File: src/rtl/mem_fill_arbiter.sv
// rtl/mem_fill_arbiter.sv - arbitrates I/D cache fill FSMs onto one pipelined memory port
// Round-robin ownership with a one-cycle turnaround; read beats are routed back by a tagged delay line.
module mem_fill_arbiter #(
  parameter int ADDR_W  = 16,
  parameter int DATA_W  = 16,
  parameter int MEM_LAT = 4
) (
  input  logic              clk,
  input  logic              rst,
  input  logic              i_req,
  input  logic [ADDR_W-1:0] i_addr,
  output logic              i_grant,
  output logic              i_data_vld,
  output logic [DATA_W-1:0] i_data,
  input  logic              d_req,
  input  logic              d_wr,
  input  logic [ADDR_W-1:0] d_addr,
  input  logic [DATA_W-1:0] d_wdata,
  output logic              d_grant,
  output logic              d_data_vld,
  output logic [DATA_W-1:0] d_data,
  output logic              mem_en,
  output logic              mem_wr,
  output logic [ADDR_W-1:0] mem_addr,
  output logic [DATA_W-1:0] mem_wdata,
  input  logic [DATA_W-1:0] mem_rdata,
  input  logic              mem_data_vld
);

  typedef enum logic [1:0] {IDLE, OWN_I, OWN_D, TURN} state_t;

  state_t               state, state_nxt;
  logic                 last_d;
  logic [MEM_LAT-1:0]   pipe_vld;
  logic [MEM_LAT-1:0]   pipe_own;
  logic                 drop_seen;
  logic                 ret_vld;

  always_ff @(posedge clk or negedge rst) begin
    if (!rst) begin
      state  <= IDLE;
      last_d <= 1'b0;
    end else begin
      state <= state_nxt;
      if (state == OWN_I && !i_req) last_d <= 1'b0;
      if (state == OWN_D && !d_req) last_d <= 1'b1;
    end
  end

  // TURN blanks the bus for one cycle but otherwise arbitrates exactly like IDLE.
  always_comb begin
    state_nxt = state;
    case (state)
      IDLE, TURN: begin
        if (i_req && d_req) state_nxt = last_d ? OWN_I : OWN_D;
        else if (i_req)     state_nxt = OWN_I;
        else if (d_req)     state_nxt = OWN_D;
        else                state_nxt = IDLE;
      end
      OWN_I:   if (!i_req) state_nxt = TURN;
      OWN_D:   if (!d_req) state_nxt = TURN;
      default: state_nxt = IDLE;
    endcase
  end

  always_comb begin
    i_grant   = 1'b0;
    d_grant   = 1'b0;
    mem_en    = 1'b0;
    mem_wr    = 1'b0;
    mem_addr  = '0;
    mem_wdata = '0;
    case (state)
      OWN_I: begin
        i_grant  = 1'b1;
        mem_en   = i_req;
        mem_addr = i_addr;
      end
      OWN_D: begin
        d_grant   = 1'b1;
        mem_en    = d_req;
        mem_wr    = d_req & d_wr;
        mem_addr  = d_addr;
        mem_wdata = d_wdata;
      end
      default: ;
    endcase
  end

  // Each read enters with its owner tag; the tag at the tail lines up with mem_data_vld.
  always_ff @(posedge clk or negedge rst) begin
    if (!rst) begin
      pipe_vld  <= '0;
      pipe_own  <= '0;
      drop_seen <= 1'b0;
    end else begin
      pipe_vld[0] <= mem_en & ~mem_wr;
      pipe_own[0] <= (state == OWN_D);
      for (int k = 1; k < MEM_LAT; k++) begin
        pipe_vld[k] <= pipe_vld[k-1];
        pipe_own[k] <= pipe_own[k-1];
      end
      drop_seen <= drop_seen | (mem_data_vld & ~pipe_vld[MEM_LAT-1]);
    end
  end

  assign ret_vld    = mem_data_vld & pipe_vld[MEM_LAT-1];
  assign i_data_vld = ret_vld & ~pipe_own[MEM_LAT-1];
  assign d_data_vld = ret_vld &  pipe_own[MEM_LAT-1];
  assign i_data     = i_data_vld ? mem_rdata : '0;
  assign d_data     = d_data_vld ? mem_rdata : '0;

endmodule

File: config.mk
export PLATFORM = asap7
export DESIGN_NAME = mem_fill_arbiter
export DESIGN_NICKNAME = d
export VERILOG_FILES = /design/src/rtl/mem_fill_arbiter.sv
export SDC_FILE = /design/constraint.sdc
export NUM_CORES = 1
export LEC_CHECK = 0
export BUFFER_PORTS_ARGS = -buffer_cell BUFx2_ASAP7_75t_R
export CAP_MARGIN = 20
export CORE_MARGIN = 1
export CORE_UTILIZATION = 30
export CORNER = BC
export CTS_BUF_LIST = BUFx8_ASAP7_75t_R BUFx16f_ASAP7_75t_R
export DETAILED_ROUTE_END_ITERATION = 16
export PLACE_DENSITY = 0.72
export SYNTH_ARGS = -nofsm -noshare
export SYNTH_HDL_FRONTEND = slang
export SYNTH_SLANG_ARGS = --single-unit
File: constraint.sdc
# times in ps, capacitances in fF
create_clock -name clk -period 245 [get_ports clk]
set_clock_uncertainty 10 [all_clocks]
set_input_delay 49 -clock clk [delete_from_list [all_inputs] [get_ports clk]]
set_output_delay 49 -clock clk [all_outputs]
set_load 10 [all_outputs]
## Word level (Yosys, flattened, before mapping)

Index checks and enable logic that the tools add are counted.

- Memory bits (read-only): 0
- Bits in registers: 11
- Memories kept: 0
- Bits in writable memories: 0
- Bits in latches: 0

- Muxes and demuxes: 17
- Order comparisons: 0
- Add/subtract/negate cells: 0
- Multiply operators: 0
- Bitwise operators: 7
- Shift operators: 0
- Equal/unequal tests: 5
- Reduce and logical (&&, ||, !) cells: 9
- Div/mod/pow operators: 0

Operator list:

| cell | number |
|---|---|
| $mux W16 | 3 |
| $pmux W16 S2 | 1 |
| $mux W2 | 6 |
| $pmux W2 S3 | 1 |
| $and A1 B1 Y1 | 5 |
| $mux W1 | 5 |
| $eq A2 B2 Y1 const B | 2 |
| $ne A2 B2 Y1 const B | 2 |
| $logic_and A1 B1 Y1 | 3 |
| $eq A2 B1 Y1 const B | 1 |
| $logic_not A1 Y1 | 2 |
| $logic_not A2 Y1 | 1 |
| $not A1 Y1 | 2 |
| $pmux W1 S2 | 1 |
| $reduce_and A2 Y1 | 1 |
| $reduce_bool A2 Y1 | 1 |
| $reduce_or A2 Y1 | 1 |

## Longest topological paths before layout

Gate-level depths: netlist (run 1).

- Depth after elaboration: 4
- Gate-level depth with buffers: 4
- Gate-level depth less buffers: 3

## Worst setup path after synthesis (run 1)

No wires, ideal clock.

- Path type: flip-flop to output port
- Start: register state[0]
- End: output mem_addr[10]
- Data arrival time: 142.2 ps
- Required time: 186.0 ps
- Stages on the path, launching flop included: 4
- Path buffers: 1
- Setup slack: 43.8 ps
- Cell sequence: DFFASRHQNx1 AND2x2 BUFx3 AO22x1

- Longest elaborated chain between the ends: 2
- Elaborated cells between the ends (all ways): 3
- Those cells by class: eq/ne (2); mux (1)

Ends and longest elaborated chain:

| element | RTL line | source |
|---|---|---|
| from (decl) | 32 | `state_t state, state_nxt;` |
| from (signal assigned) | 44 | `state <= state_nxt;` |
| $eq A2 B2 Y1 or $eq A2 B1 Y1 (tied branches) | 73 | `case (state)` |
| $pmux W16 S2 (*) | 73 |  |
| to (decl) | 24 | `output logic [ADDR_W-1:0] mem_addr,` |

Mark *: on every way between the ends. The rest lies on a longest branch, timed or not.

## Worst setup path in the final report (run 1)

- Start: register state[1]
- End: output mem_addr[3]

The elaborated chain is that of the path after synthesis.

==> flow_summary.ini, run 1 <==
[synth]
synth_area_um2 = 14.6
ys.flop_type = DFFASRHQNx1
synth.area.top_cells = AND3x1, DFFASRHQNx1, AO22x1, INVx1, BUFx2
seq_area_frac_synth_pct = 28.6
synth_area_leader_cell = AND3x1
async_flop_share_pct = 100
synth_common_cells = AND3x1, AO22x1, DFFASRHQNx1, INVx1, BUFx2
synth_seq_cells = 11
syn_inst = 124
yosysUniqueCellTypes = 19
yosysMostFrequentCell = AND3x1
synth_top_area_share_pct = 31.2
synth_area_per_cell_um2 = 0.118
yosysWarnings = 1

[finish]
n_antenna_cell = 0
fillers = 279
seq_area_um2 = 4.17
area_delta_synth_final_pct = 79.4
drive_gt1_share_pct = 59.0
multi_input_area_um2 = 8.43
final_nets = 337

[timing]
fmax_mhz = 4290
slew_violations = 0
setup_viol = 0
period_share_pct = 95.2
worstMarginPinSlew_ps = 88.2
fin_crit_ps = 233
rsz0062_at_grt = false
fin_setup_tns_ps = 0
report.final.hold_viol_count = 0
relSlewSlack_pct = 72.4

[grt]
grt_max_degree = 35
grt_pass1_vias = 1776
m4_usage_pct = 7.08
top_usage_layer = M2
grt-ovfl-total = 0
grtUsagem3_pct = 11.4
grt_pass1_wl_um = 747
grt.m2_usage_pct = 13.2
grt_usage_pct = 7.22

[critical_path]
ff2ff_setup_slack_ps = 98
r2r_cells = 4
setup.worst_path.end = mem_addr[3]
crit_arrival_ps = 174
endpoint_kind = primary output
r2r-end = state[1]
cp.required_ps = 186
start_kind = flip-flop
worst-setup-path-type = flip-flop to primary output
crit_fanout = 21
rr_startpoint = state[0]
startpoint = state[1]

[die]
dieArea_um2 = 80.5
start_util_pct = 31.3
io_pins = 140
dieHeight_um = 8.97
row_count = 25
die_width_um = 8.97
core_area_um2 = 46.7

[route]
first_pass_iters = 3
drtIter0Drc = 51
drt-wirelength-per-cell_um = 1.53
drc = 0
viasPerCell = 5.68
ant_nets = 0
vias = 1796
wirelength_um = 484

[clocking]
clkSinkCount = 11
insertion_delay_ps = 32
clkSlewWorstSetupHoldPaths_ps = 8
cts_setup_buffers = 0
hold_buffers = 0
cts_tree = done
cts_buffers = 3
ctsHtreeMaxLevel = 1
cts_resized = 0
cts-root-buf = BUFx8
cts_buffer_depth = 2

[hold_path]
hold_path_class = input port to asynchronous set/reset pin

[outcome]
status = finished clean

[pwr]
combPwrFrac_pct = 78.1
p_leak_nw = 14.4
p_total_w = 0.000940
p_sw_w = 0.000561
p_clk_share_pct = 8.4
intPower_w = 0.000379
sequentialPowerShare_pct = 13.5
p_per_area_nw_per_um2 = 35900
swShare_pct = 59.7
ir_drop_mv = 7.31

[placed_design]
place.gp.congestion = 0.530
port_buffers = 139
hpwl_um = 417

[run]
cap_viol_max_count = 0
==> critical path, stage by stage (launching register included) <==
cell and delay [ps]:
DFFASRHQNx1 49, INVx2 8, AND2x2 30, AO22x1 27, BUFx2 25
==> layer usage <==
metal  part of all wire (%)  wire length, um
M3                       37              177
M4                       22              105
M7                        0                0
M2                       30              146
M6                        0                0
M5                       11               54
==> layout by cell type, fill, tap and decap left out, types with 2 or more instances in the layout <==
cell type	n
DFFASRHQNx1	11
BUFx3	3
INVx1	12
AO21x1	3
AO22x1	17
TIEHIx1	11
BUFx2	139
AND2x2	3
AND3x1	52
AND2x4	2
OA21x2	2
BUFx8	3
INVx2	3
==> sequential cells by signal, summed over array words and instances (netlist names) <==
register / cells
state: 2
last_d: 1
pipe_vld: 4
pipe_own: 4
==> power groups by stage <==
stage | Combinational (W) | Clock, W | Sequential (W)
floorplan | 0.000608 | 0 | 0.000126
global placement | 0.000735 | 0 | 0.000128
detailed placement | 0.000737 | 0 | 0.000128
CTS | 0.000738 | 0.0000805 | 0.000127
global route | 0.000755 | 0.0000834 | 0.000129
finish | 0.000734 | 0.0000793 | 0.000127
==> area by class of cell <==
class | count | share of cell area (%)
Clock buffer | 3 | 2.01
Clock inverter | 1 | 0.167
Inverter | 14 | 2.51
Multi-Input combinational cell | 84 | 32.2
Sequential cell | 11 | 15.9
Tap cell | 50 | 5.57
Tie cell | 11 | 1.84
Timing Repair Buffer | 142 | 39.7
==> worst min-delay path by stage <==
stage,start,end,cells past startpoint
after floorplan,pipe_own[0],pipe_own[1],1
after global placement,pipe_own[0],pipe_own[1],1
after detailed placement,pipe_own[0],pipe_own[1],1
after CTS,rst,pipe_vld[0],1
after global routing,rst,pipe_own[0],1
final,rst,state[0],1
==> logic make-up after synthesis <==
| group | Yosys count | synth area share, % |
|---|---|---|
| simple gates | 59 | 36.7 |
| buf+inv | 28 | 13.3 |
| compound gates | 25 | 21.1 |
| flops | 11 | 28.6 |
| other cells | 1 | 0.300 |
==> through the flow <==
| stage | hold slack (ps) | cells | instance area [um^2] | worst slack [ps] | utilization [%] |
|---|---|---|---|---|---|
| after floorplan | 20.8 | 134 | 15.0 | 43.8 | - |
| after global placement | 20.9 | 312 | 25.6 | 37.7 | 54.8 |
| after detailed placement | 21.1 | 312 | 25.6 | 37.4 | 54.8 |
| after CTS | 8.42 | 316 | 26.2 | 12.6 | 56.1 |
| after global routing | 8.31 | 316 | 26.2 | 6.32 | 56.1 |
| final | 7.57 | 316 | 26.2 | 11.8 | 56.1 |
Note: power is estimated with default switching activity, not from simulation.
==> run 2: changes to the inputs <==
--- a/config.mk
+++ b/config.mk
@@ -6,4 +6,5 @@
 export NUM_CORES = 1
 export LEC_CHECK = 0
+export ABC_AREA = 1
 export BUFFER_PORTS_ARGS = -buffer_cell BUFx2_ASAP7_75t_R
 export CAP_MARGIN = 20
@@ -13,5 +14,6 @@
 export CTS_BUF_LIST = BUFx8_ASAP7_75t_R BUFx16f_ASAP7_75t_R
 export DETAILED_ROUTE_END_ITERATION = 16
-export PLACE_DENSITY = 0.72
+export GPL_ROUTABILITY_DRIVEN = 0
+export PLACE_DENSITY = 0.67
 export SYNTH_ARGS = -nofsm -noshare
 export SYNTH_HDL_FRONTEND = slang
==> constraint.sdc (replaced) <==
# times in ps, capacitances in fF
create_clock -name clk -period 245 [get_ports clk]
set_clock_uncertainty 10 [all_clocks]
set_input_delay 61.25 -clock clk [delete_from_list [all_inputs] [get_ports clk]]
set_output_delay 61.25 -clock clk [all_outputs]
set_load 10 [all_outputs]
==> run 2 against run 1 <==
  * Clock power hardly changed
  * Global-route usage decreased by 0.69 points
  * Cell count rose by 23%
  * Flip-flop and latch count did not move
  * Sequential share of layout area down 3.2 points
  * Synthesized cell count rose by 36%
  * Die area is 18% higher
  * Non-clock buffer count is 18 higher
  * Core utilization grew 0.40 points
  * Critical path type is now input port to primary output
  * Register-to-register slack worse by 5 ps
  * Setup slack worse by 7.4 ps
  * Count of clock-buffer cells in the layout stayed put
==> flow_summary.ini, run 2 <==
[placed_design]
dp.cells = 374
port_buffers = 139
hpwl_um = 449

[critical_path]
cp_num_cells = 6
endpoint_kind = primary output
crit_path_max_incr_delay_ps = 27
rr_startpoint = state[0]
path_cells = BUFx2 > INVx2 > OR3x1 > BUFx6f > NOR2x2 > BUFx2
start_kind = input port
setup.worst_path.end = d_data[11]
critical_path_buf_inv_count = 4
startpoint = mem_data_vld
r2r-end = last_d
ff2ff_setup_slack_ps = 93
cp.required_ps = 174
crit_fanout = 15
cpMaxStageDelayCell = BUFx2
worst-setup-path-type = input port to primary output
r2r_cells = 6
crit_arrival_ps = 169
crit_family = buffers and inverters
cpMostUsedCell = BUFx2

[finish]
area_delta_synth_final_pct = 81.9
final_nets = 405
multi_input_area_um2 = 9.35
top_regs = pipe_own (4), pipe_vld (4), state (2)
fin_cells = 390
drive_gt1_share_pct = 53.9
layout_commonest_cell = BUFx2
seq_area_um2 = 4.17
final_cell_mix = BUFx2, INVx1, NOR2x1
n_antenna_cell = 0
utilization_pct = 56.5
fillers = 332

[route]
wirelength_um = 521
ant_nets = 0
drtIter0Drc = 12
drc = 0
viasPerCell = 4.85
drt-wirelength-per-cell_um = 1.34
first_pass_iters = 3
vias = 1892

[die]
dieHeight_um = 9.74
core_area_um2 = 58.0
die_width_um = 9.74
dieArea_um2 = 94.9
row_count = 28
io_pins = 140
start_util_pct = 31.0

[synth]
syn_inst = 169
yosysUniqueCellTypes = 23
synth_area_per_cell_um2 = 0.106
synth_area_leader_cell = DFFASRHQNx1
synth_top_area_share_pct = 23.2
synth.area.top_cells = DFFASRHQNx1, INVx1, OAI22x1, NOR2x1, AND3x1
synth_area_um2 = 18.0
async_flop_share_pct = 100
synth_common_cells = INVx1, NOR2x1, AND3x1
seq_area_frac_synth_pct = 23.2
yosysWarnings = 1
yosysMostFrequentCell = INVx1
synth_seq_cells = 11
ys.flop_type = DFFASRHQNx1

[hold_path]
hold_path_class = input port to asynchronous set/reset pin

[timing]
slew_violations = 0
relSlewSlack_pct = 86.4
report.final.hold_viol_count = 0
period_share_pct = 98.2
worstMarginPinSlew_ps = 43.7
fmax_mhz = 4160
setup_viol = 0
fin_crit_ps = 241

[grt]
grt_max_degree = 20
grt-ovfl-total = 0
grt_pass1_wl_um = 833
grt_pass1_vias = 1870
grt_usage_pct = 6.52

[run]
cap_viol_max_count = 0

[outcome]
status = finished clean

[pwr]
ir_drop_mv = 6.03
p_leak_nw = 18.7
p_per_area_nw_per_um2 = 35100

[clocking]
cts_buffer_depth = 2
cts_buffers = 3
clkSinkCount = 11
insertion_delay_ps = 32
clkSlewWorstSetupHoldPaths_ps = 8
ctsHtreeMaxLevel = 1
cts-root-buf = BUFx8
cts_tree = done
## run 2: cell types whose count changed in the layout (fill, tap and decap cells not counted), moves of 4 or more
cell / change
BUFx4f: +6
AND3x1: -35
OAI22x1: +16
NOR2x1: +25
BUFx2: -20
OAI21x1: +4
NOR2x2: +8
AO22x1: -17
BUFx3: +14
INVx1: +51
BUFx6f: +18
## run 2: worst min path at each step
stage | to | slack (ps) | depth (start not counted)
finish | pipe_vld[0] | 20 | 1
global route | pipe_vld[1] | 21 | 1
CTS | pipe_vld[1] | 21 | 1
detailed placement | pipe_own[1] | 21 | 1
global placement | pipe_own[1] | 21 | 1
floorplan | pipe_own[1] | 21 | 1
## run 2: timing repair
action | in CTS | in global routing
gates resized for setup | 28 | 21
endpoints found under the setup margin | 31 | 16
gates cloned | 0 | 1
setup buffers | 6 | 5
hold buffers | 0 | 0
pin swaps | 2 | 0
## run 2: metal layers
metal,global-route usage [%],wire (um),vias up,share of wire [%]
M7,0,0,-,0
M6,0,0,0,0
M5,3.34,36,0,6.9
M4,5.36,99,40,19
M3,9.48,182,164,35
M2,14.5,201,881,39
M1,-,-,807,-
## run 2: worst reg2reg max path: cells and delay by family, from the launching register on
| kind | cells | stage delay (ps) |
|---|---|---|
| buffers and inverters | 3 | 46 |
| AOI/OAI and AO/OA | 1 | 9 |
| and+or+nand+nor | 2 | 24 |
| DFF | 1 | 48 |
## run 2: where the power goes
group	internal (W)	switching (W)	total, W
sequential	0.000110	0.0000168	0.000127
combinational	0.000332	0.000611	0.000943
clock	0.0000561	0.0000231	0.0000793
## run 2: layout make-up
| class | count | share of cell area [%] |
|---|---|---|
| Inverter | 66 | 9.31 |
| Clock inverter | 1 | 0.134 |
| Clock buffer | 3 | 1.60 |
| Timing Repair Buffer | 160 | 41.2 |
| Sequential cell | 11 | 12.7 |
| Multi-Input combinational cell | 82 | 28.6 |
| Tap cell | 56 | 4.99 |
| Tie cell | 11 | 1.47 |
## run 2: logic make-up after synthesis
| group | count (synthesis) | share of synthesized area, % |
|---|---|---|
| buffers and inverters | 75 | 24.6 |
| flip-flops | 11 | 23.2 |
| AO/OA/AOI/OAI | 22 | 16.9 |
| XOR/XNOR | 1 | 0.891 |
| other | 1 | 0.243 |
| AND/OR/NAND/NOR | 59 | 34.2 |
## run 2: stage by stage
step | worst slack, ps | cell area [um^2] | TNS [ps] | total power, W | hold WS, ps
after floorplan | 22.8 | 18.4 | 0 | 0.000796 | 20.8
after global placement | 8.00 | 29.8 | 0 | 0.000934 | 21.1
after detailed placement | 6.62 | 29.8 | 0 | 0.000936 | 21.3
after CTS | 0.685 | 31.6 | 0 | 0.00109 | 20.9
after global routing | -0.235 | 32.7 | -0.654 | 0.00118 | 21.2
final | 4.35 | 32.7 | 0 | 0.00115 | 20.5
==> run 3: changes to the inputs <==
Settings changed: CELL_PAD_IN_SITES_DETAIL_PLACEMENT set to 0, CELL_PAD_IN_SITES_GLOBAL_PLACEMENT set to 1, CORE_UTILIZATION 30 to 27, PLACE_DENSITY 0.67 to unset, PLACE_DENSITY_LB_ADDON set to 0.1.
==> run 3 against run 2 <==
  * Count of clock-buffer cells in the layout unchanged
  * Sequential share of layout area up 0.15 points
  * Flip-flop and latch count unchanged
  * Cell area down 1.2%
  * Die area up 8.8%
==> flow_summary.ini, run 3 (synthesized netlist as in run 2, its figures left out) <==
[critical_path]
start_kind = flip-flop
cp.required_ps = 174
r2r_cells = 5
crit_fanout = 4
crit_arrival_ps = 168
endpoint_kind = primary output
worst-setup-path-type = flip-flop to primary output

[finish]
area_delta_synth_final_pct = 79.8
utilization_pct = 51.0
final_cell_mix = BUFx2, INVx1, NOR2x1
drive_gt1_share_pct = 53.6
final_nets = 403
top_regs = pipe_own (4), pipe_vld (4), state (2)
layout_commonest_cell = BUFx2
n_antenna_cell = 0
fillers = 395

[clocking]
clkSlewWorstSetupHoldPaths_ps = 9
ctsHtreeMaxLevel = 1
insertion_delay_ps = 32
cts_buffer_depth = 2
cts-root-buf = BUFx8
cts_buffers = 3
hold_buffers = 0
clkSinkCount = 11
cts_tree = done

[route]
wirelength_um = 511
drc = 0
vias = 1881
drtIter0Drc = 24
viasPerCell = 4.82
first_pass_iters = 2
ant_nets = 0
drt-wirelength-per-cell_um = 1.31

[timing]
relSlewSlack_pct = 88.7
fmax_mhz = 4180
fin_setup_tns_ps = 0
report.final.hold_viol_count = 0
worstMarginPinSlew_ps = 36.2
rsz0062_at_grt = false
period_share_pct = 97.7
slew_violations = 0
fin_crit_ps = 239
setup_viol = 0

[pwr]
ir_drop_mv = 6.76
p_leak_nw = 18.1
p_per_area_nw_per_um2 = 35000

[die]
start_util_pct = 28.4
core_area_um2 = 63.4
dieArea_um2 = 103
io_pins = 140
row_count = 29
dieHeight_um = 10.2
die_width_um = 10.2

[grt]
grt_pass1_vias = 1917
grt_max_degree = 20
grt_pass1_wl_um = 800
grt_usage_pct = 6.00
grt-ovfl-total = 0

[outcome]
status = finished clean

[placed_design]
hpwl_um = 457
port_buffers = 139

[run]
cap_viol_max_count = 0

[hold_path]
hold_path_class = input port to asynchronous set/reset pin
-- run 3: cell types whose count changed in the layout (fill, tap and decap cells not counted), sizes merged --
cell and change:
BUF -2
-- run 3: power by group --
part	leakage [nW]	internal (W)	switching [W]
Sequential	1.23	0.000110	0.0000169
Clock	0.473	0.0000561	0.0000236
Combinational	16.4	0.000320	0.000607
-- run 3: metal layers --
metal  GRT usage [%]  up-vias  wire length, um
M7                 0        -                0
M6                 0        0                0
M5              4.03        0               63
M4              4.83       81               89
M3              10.3      160              201
M2              10.8      837              156
M1                 -      803                -
-- run 3: final cells by class --
type	instances	area [um^2]	share of cell area (%)
clock buffers	3	0.525	1.62
clock inverters	1	0.0437	0.135
inverters	66	3.05	9.42
multi-input cells	82	9.35	28.9
flip-flops and latches	11	4.17	12.9
well taps	58	1.69	5.23
tie cells	11	0.481	1.49
repair buffers	158	13.0	40.3
-- run 3: worst paths after layout --
path                             start           to  slack, ps
setup reg to reg              state[0]     state[1]        101
setup / recovery              state[1]       mem_wr          6
min in group clk           pipe_vld[1]  pipe_vld[2]         21
hold / removal                     rst     state[0]         20
hold reg to reg            pipe_vld[1]  pipe_vld[2]         21
max in group asynchronous          rst  pipe_vld[3]        195
-- run 3: per-stage QoR --
step | instances | hold slack (ps) | total power, W | instance area [um^2] | setup WS (ps)
floorplan | 179 | 20.8 | 0.000796 | 18.4 | 22.8
global placement | 375 | 21.0 | 0.000946 | 29.9 | 8.21
detailed placement | 375 | 21.3 | 0.000944 | 29.9 | 7.76
CTS | 385 | 20.6 | 0.00108 | 31.3 | 1.74
global route | 390 | 20.7 | 0.00116 | 32.4 | 1.38
finish | 390 | 20.5 | 0.00113 | 32.4 | 5.68
-- run 3: critical path, cell delays in order (launching register included) --
cell and delay, ps:
DFFASRHQNx1 42, BUFx3 19, BUFx3 16, NOR2x1 15, AND3x1 21, BUFx3 21
-- run 3: what timing repair did --
item	in CTS	in global routing
setup endpoints to repair	19	27
pin swaps	2	1
gates resized for setup	15	16
setup buffers	6	5
